## config.mk

```make
export PLATFORM = asap7
export DESIGN_NAME = axi_dma_w
export DESIGN_NICKNAME = d
export VERILOG_FILES = /design/src/rtl/axi_dma_w.sv
export SDC_FILE = /design/constraint.sdc
export NUM_CORES = 1
export LEC_CHECK = 0
export BUFFER_PORTS_ARGS = -buffer_cell BUFx2_ASAP7_75t_R
export CAP_MARGIN = 25
export CORE_ASPECT_RATIO = 0.9
export CORE_MARGIN = 1.5
export CORE_UTILIZATION = 30
export CORNER = BC
export DETAILED_ROUTE_END_ITERATION = 8
export HOLD_SLACK_MARGIN = 12.0
export PLACE_DENSITY = 0.63
export SLEW_MARGIN = 10
export SYNTH_ARGS = -nofsm -noshare
export SYNTH_HDL_FRONTEND = slang
export SYNTH_SLANG_ARGS = --single-unit
```

## constraint.sdc

```tcl
# times in ps, capacitances in fF
create_clock -name i_clk -period 190 [get_ports i_clk]
set_input_delay 38 -clock i_clk [delete_from_list [all_inputs] [get_ports i_clk]]
set_output_delay 38 -clock i_clk [all_outputs]
set_load 2 [all_outputs]
```

## src/rtl/axi_dma_w.sv

```systemverilog
// AXI4 write-master DMA: accepts one burst request plus BURST_LEN+1 beats from the
// databus, issues a single INCR burst on AW/W/B and latches the write response status.
module axi_dma_w #(
  parameter int ADDR_W    = 32,
  parameter int DATA_W    = 64,
  parameter int BURST_LEN = 15,
  parameter int ID_W      = 4
) (
  input  logic                i_clk,
  input  logic                i_rst,
  input  logic                i_valid,
  input  logic [ADDR_W-1:0]   i_addr,
  input  logic [DATA_W-1:0]   i_wdata,
  output logic                o_ready,
  output logic                o_busy,
  output logic                o_error,
  output logic [ID_W-1:0]     o_m_axi_awid,
  output logic [ADDR_W-1:0]   o_m_axi_awaddr,
  output logic [7:0]          o_m_axi_awlen,
  output logic [2:0]          o_m_axi_awsize,
  output logic [1:0]          o_m_axi_awburst,
  output logic                o_m_axi_awlock,
  output logic [3:0]          o_m_axi_awcache,
  output logic [2:0]          o_m_axi_awprot,
  output logic [3:0]          o_m_axi_awqos,
  output logic                o_m_axi_awvalid,
  input  logic                i_m_axi_awready,
  output logic [DATA_W-1:0]   o_m_axi_wdata,
  output logic [DATA_W/8-1:0] o_m_axi_wstrb,
  output logic                o_m_axi_wlast,
  output logic                o_m_axi_wvalid,
  input  logic                i_m_axi_wready,
  input  logic [ID_W-1:0]     i_m_axi_bid,
  input  logic [1:0]          i_m_axi_bresp,
  input  logic                i_m_axi_bvalid,
  output logic                o_m_axi_bready
);

  localparam int AXI_LEN_W = 8;
  localparam logic [AXI_LEN_W:0] C_LAST_BEAT = (AXI_LEN_W+1)'(BURST_LEN);

  typedef enum logic [1:0] {
    S_IDLE   = 2'd0,
    S_W_ADDR = 2'd1,
    S_W_DATA = 2'd2,
    S_W_RESP = 2'd3
  } state_t;

  state_t               r_state;
  state_t               w_next_state;
  logic [AXI_LEN_W:0]   r_cnt;
  logic [ADDR_W-1:0]    r_awaddr;
  logic                 r_error;

  logic w_awvalid;
  logic w_wvalid;
  logic w_bready;
  logic w_aw_hs;
  logic w_w_hs;
  logic w_b_hs;
  logic w_last_beat;
  logic w_unused_bid;

  assign w_unused_bid = ^i_m_axi_bid;

  // Handshake and channel-valid decode from the current state
  always_comb begin
    w_awvalid   = 1'b0;
    w_wvalid    = 1'b0;
    w_bready    = 1'b0;
    case (r_state)
      S_IDLE:   w_awvalid = 1'b0;
      S_W_ADDR: w_awvalid = 1'b1;
      S_W_DATA: w_wvalid  = i_valid;
      S_W_RESP: w_bready  = 1'b1;
      default:  w_awvalid = 1'b0;
    endcase
    w_aw_hs     = w_awvalid & i_m_axi_awready;
    w_w_hs      = w_wvalid & i_m_axi_wready;
    w_b_hs      = w_bready & i_m_axi_bvalid;
    w_last_beat = (r_cnt == C_LAST_BEAT);
  end

  // Next-state logic
  always_comb begin
    w_next_state = r_state;
    case (r_state)
      S_IDLE: begin
        if (i_valid) w_next_state = S_W_ADDR;
        else         w_next_state = S_IDLE;
      end
      S_W_ADDR: begin
        if (w_aw_hs) w_next_state = S_W_DATA;
        else         w_next_state = S_W_ADDR;
      end
      S_W_DATA: begin
        if (w_w_hs && w_last_beat) w_next_state = S_W_RESP;
        else                       w_next_state = S_W_DATA;
      end
      S_W_RESP: begin
        if (w_b_hs) w_next_state = S_IDLE;
        else        w_next_state = S_W_RESP;
      end
      default: w_next_state = S_IDLE;
    endcase
  end

  // State register
  always_ff @(posedge i_clk) begin
    if (i_rst) r_state <= S_IDLE;
    else       r_state <= w_next_state;
  end

  // Beat counter wraps to zero on the last beat so it never exceeds BURST_LEN
  always_ff @(posedge i_clk) begin
    if (i_rst) begin
      r_cnt    <= '0;
      r_awaddr <= '0;
      r_error  <= 1'b0;
    end else begin
      case (r_state)
        S_IDLE: begin
          r_cnt <= '0;
          if (i_valid) r_awaddr <= i_addr;
        end
        S_W_DATA: begin
          if (w_w_hs) r_cnt <= w_last_beat ? '0 : r_cnt + 1'b1;
        end
        S_W_RESP: begin
          if (w_b_hs) r_error <= (i_m_axi_bresp != 2'b00);
        end
        default: r_cnt <= r_cnt;
      endcase
    end
  end

  assign o_ready         = w_w_hs;
  assign o_busy          = (r_state != S_IDLE);
  assign o_error         = r_error;
  assign o_m_axi_awid    = '0;
  assign o_m_axi_awaddr  = r_awaddr;
  assign o_m_axi_awlen   = 8'(BURST_LEN);
  assign o_m_axi_awsize  = 3'($clog2(DATA_W/8));
  assign o_m_axi_awburst = 2'b01;
  assign o_m_axi_awlock  = 1'b0;
  assign o_m_axi_awcache = 4'd2;
  assign o_m_axi_awprot  = 3'b010;
  assign o_m_axi_awqos   = 4'd0;
  assign o_m_axi_awvalid = w_awvalid;
  assign o_m_axi_wdata   = i_wdata;
  assign o_m_axi_wstrb   = '1;
  assign o_m_axi_wlast   = w_wvalid & w_last_beat;
  assign o_m_axi_wvalid  = w_wvalid;
  assign o_m_axi_bready  = w_bready;

endmodule

```

# Yosys cells after proc, flatten, opt, wreduce, memory -nomap -nowiden

Cells that the tools add are included.

Register bits: 44
Input bits: 108
Output and inout port bits: 140
Logic and storage cells: 33

Add/subtract/negate cells: 1
Bitwise operators: 4
Multiplexer cells: 11
Eq/ne operators: 5
Reductions and logical operators: 8

Operators with widths:

| operator                                                         | number |
|---|---|
| 9-bit 2-to-1 mux                                                 | 2 |
| 9-bit one-hot mux with 2 select lines                            | 1 |
| 9-bit by 1-bit adder with 9-bit output (second input constant)   | 1 |
| 9-bit by 4-bit == test with 1-bit output (second input constant) | 1 |
| 2-bit one-hot mux with 4 select lines                            | 1 |
| 2-bit AND reduction                                              | 3 |
| 2-bit nonzero test                                               | 3 |
| 1-bit 2-to-1 mux                                                 | 5 |
| 1-bit bitwise AND                                                | 4 |
| 2-bit == test (second input constant)                            | 2 |
| 2-bit 2-to-1 mux                                                 | 2 |
| 2-bit by 1-bit == test with 1-bit output (second input constant) | 1 |
| 2-bit logical NOT                                                | 1 |
| 2-bit inequality test (second input constant)                    | 1 |
| 1-bit logical AND                                                | 1 |

# Longest topological paths before layout

Depth after elaboration: 6
Mapped depth: 7
Gate-level depth less buffers: 4

# Worst setup path before layout

No wires, ideal clock.

Path type: register to register
From: register r_cnt[2]
To: register r_state[0]
Setup slack: 24.0 ps
Setup time: 15.2 ps
Buffers on the path: 0
Clock period less this slack: 166.0 ps
Arrival: 150.8 ps
Required time: 174.8 ps
Cell stages (with the launch flop): 5
Cells stage by stage: DFFHQNx1 OR4x2 OR5x1 OA222x2 NOR2x2

Cells in the longest elaborated chain, start to end: 4

Ends and longest elaborated chain:

| item                                     | RTL line | text |
|---|---|---|
| start: declaration                       | 51       | `logic [AXI_LEN_W:0] r_cnt;` |
| start signal: assignment                 | 127      | `if (w_w_hs) r_cnt <= w_last_beat ? '0 : r_cnt + 1'b1;` |
| start signal: assignment                 | 132      | `default: r_cnt <= r_cnt;` |
| 9-bit by 4-bit == test with 1-bit output | 81       | `w_last_beat = (r_cnt == C_LAST_BEAT);` |
| 1-bit logical AND                        | 97       | `if (w_w_hs && w_last_beat) w_next_state = S_W_RESP;` |
| 1-bit 2-to-1 mux                         | 97       |  |
| 2-bit one-hot mux with 4 select lines    | 87       | `case (r_state)` |
| end signal: assignment                   | 111      | `else r_state <= w_next_state;` |
| end: declaration                         | 49       | `state_t r_state;` |

Every way passes these cells.
A chain may end at the register's enable or synchronous reset.

# Worst setup path in the final report

From: register r_cnt[0]
To: output port o_m_axi_wlast

Cells in the longest elaborated chain, start to end: 2

Ends and longest elaborated chain:

| item                                     | RTL line | text |
|---|---|---|
| 9-bit by 4-bit == test with 1-bit output | 81       |  |
| 1-bit bitwise AND                        | 152      | `assign o_m_axi_wlast = w_wvalid & w_last_beat;` |
| end: declaration                         | 30       | `output logic o_m_axi_wlast,` |

Every way passes these cells.

==> summary.txt <==
Timing
  • Final setup viols: 2
  • Fmax: 4.95 GHz
  • Max Slew Vio Count: 0
  • Slew Limit Headroom: 0.856
  • Hold violation total from the final report: 0
  • Worst-Margin Slew: 46.2 ps
  • Layout Skew: 2.28 ps
  • Period utilisation layout: 1.06
  • Unrepaired setup endpoints after global routing: true
  • Setup ws final: -12.2 ps
  • Post-route minimum period: 202 ps

Min path
  • Hold Path Class: input pin to register
  • Hold depth: 2

Detailed routing
  • WL M3: 301 µm
  • Residual DRC: 0
  • Wire length per cell: 1.70 µm
  • Post-Route WL: 776 µm
  • Top sig layer: M6
  • M4 wire length: 84 µm
  • Initial DRC count: 46
  • Via Count: 2574
  • M2 wire length: 313 µm
  • Post-route antenna net violation count: 0
  • Vias per cell: 5.64
  • DRT Pass-1 Iters: 2

Global routing
  • First-pass GRT wire length: 1.17 mm
  • Largest net degree at the start of global routing: 23
  • GR Overflow Total: 0
  • Vias in the first global route: 2420
  • Gr usage total: 0.0476

Clocking
  • Clock Path Buffers: 2
  • Worst-path clk slew: 18 ps
  • CTS Buf Count: 5
  • Clock Tree Root: BUFx4
  • Clock Latency Late Sink: 43 ps
  • H-tree depth: 2
  • CTS Sinks: 44
  • CTS tree: built

Finish
  • Share of post-route cells with drive strength above 1: 0.508
  • Area of the multi-input gates: 12.3 µm²
  • Layout fillers: 593
  • NumNets Final: 488
  • Register area: 12.9 µm²
  • Post-Layout Cell Count: 456
  • Antenna fix cells: 0
  • Syn-to-layout area delta: 14.3%

Setup path
  • Worst-path maximum fanout: 2
  • Cell chain of the critical path: OR4x2 -> INVx2 -> AND4x1 -> BUFx3
  • Setup CP Type: register to primary output
  • Crit path capture type: primary output
  • CP peak stage delay: 40 ps
  • R2R cell count: 5
  • Slowest CP cell: DFFHQNx1
  • Critical Path RT: 152 ps
  • Critical path launch point type: register
  • Arrival time of the worst setup path: 164 ps

Power
  • Pwr/cell area: 19600 mW/mm²
  • Maximum VDD drop: 3.39 mV
  • Leakage: 24.5 nW
  • Design Power: 816 µW

Synthesis
  • Synth warn: 1
  • Top FF cell, synth: DFFHQNx1
  • Top cells by count, synth: BUFx2 (107), DFFHQNx1 (44), INVx1 (41)
  • Async SR Flop Fraction: 0
  • Register bit total from synthesis: 44
  • Yosys cell types: 31
  • Seq/Total Area, Yosys: 0.353
  • Largest cells by area after synthesis: DFFHQNx1 (35%), BUFx2 (21%), OA211x2 (11%)
  • Synth top area share: 0.353
  • Syn Inst Count: 323
  • Most common cell in the netlist: BUFx2
  • Syn_area_per_cell: 0.113 µm²
  • Synthesized area: 36.3 µm²
  • Leading area contributor after synthesis: DFFHQNx1

Run status
  • Outcome: finished, violations left
  • Failing checks: setup timing

Place
  • Port Buffers: 78
  • Dpl cells: 407
  • Post-DP HPWL: 590 µm
  • Routability cong.: 0.520

Die
  • Die Area: 196 µm²
  • Die Y: 13.4 µm
  • Die W: 14.6 µm
  • Area of the core: 119 µm²
  • Row cnt: 38
  • Initial Util: 0.307
  • IO Count: 248

Run
  • MaxCap Viol Count: 0
layout make-up:
type,count,area share
clock buffers,7,0.0197
inverters,42,0.0453
multi-input cells,120,0.296
flip-flops and latches,44,0.310
well taps,76,0.0534
tie cells,37,0.0390
repair buffers,130,0.237
placed cells by master, fill, tap and decap left out, drive strengths merged, types with 2 or more instances in the layout:
master and count:
OR4 3, OR3 6, OA211 34, AOI21 2
AND5 2, TIELO 20, AO21 5, OA21 2
TIEHI 17, NAND2 38, BUF 137, AND4 3
AND2 4, INV 42, OAI21 5, AND3 5
OR2 2, DFFHQN 44, NOR2 5
worst max-delay path, delay by kind of cell, from the launching register on:
family	cells	cell delay (ps)
flops	1	40
buf+inv	2	22
simple gates	2	58
power by group:
part | internal, mW | switching, mW | leakage, nW
Clock | 0.105 | 0.112 | 0.652
Combinational | 0.0997 | 0.0990 | 16.6
Sequential | 0.382 | 0.0179 | 7.30
Total | 0.587 | 0.229 | 24.5
metrics by stage:
step | area (µm²) | setup slack, ps | util | TNS (ps) | hold WS [ps]
after floorplan | 37.9 | 24.0 | - | 0 | 33.5
after global placement | 37.3 | 13.7 | 0.315 | 0 | 44.4
after detailed placement | 37.3 | 12.7 | 0.315 | 0 | 45.7
after CTS | 40.2 | -14.5 | 0.339 | -14.7 | 12.0
after global routing | 41.5 | -18.8 | 0.350 | -28.7 | 12.4
final | 41.5 | -12.2 | 0.350 | -12.9 | 15.9
flip-flops by register name, summed over array words and instances (netlist names):
name	count
r_cnt	9
r_state	2
o_error	1
o_m_axi_awaddr	32
what timing repair did:
item | CTS | global route
endpoints found under the hold margin | 17 | 16
hold buffers | 17 | 16
gates resized for setup | 8 | 3
setup buffers | 8 | 1
pin swaps | 3 | 0
setup endpoints to repair | 5 | 4
logic make-up (layout without fill, tap and decap cells):
| group | after synthesis | count (layout) | synth area share |
|---|---|---|---|
| AOI/OAI and AO/OA | 50 | 50 | 0.158 |
| xor gates and xnor gates | 1 | 1 | 0.00441 |
| buffers and inverters | 157 | 179 | 0.307 |
| DFF | 44 | 44 | 0.353 |
| other | 2 | 37 | 0.00241 |
| and+or+nand+nor | 69 | 69 | 0.175 |
worst paths after layout:
path / startpoint / endpoint / slack, ps
setup / recovery: r_cnt[0]$_SDFFE_PP0P_ / o_m_axi_wlast / -12
hold / removal: i_m_axi_awready / r_state[1]$_SDFF_PP0_ / 16
setup reg to reg: r_cnt[0]$_SDFFE_PP0P_ / r_state[0]$_SDFF_PP0_ / 14
hold reg to reg: r_cnt[7]$_SDFFE_PP0P_ / r_cnt[7]$_SDFFE_PP0P_ / 51
layer usage:
metal,vias up,track usage
M1,1006,-
M2,1210,0.103
M3,187,0.0761
M4,129,0.0263
M5,42,0.0284
M6,0,0.00665
M7,-,0
Note: power is estimated with default switching activity, not from simulation.
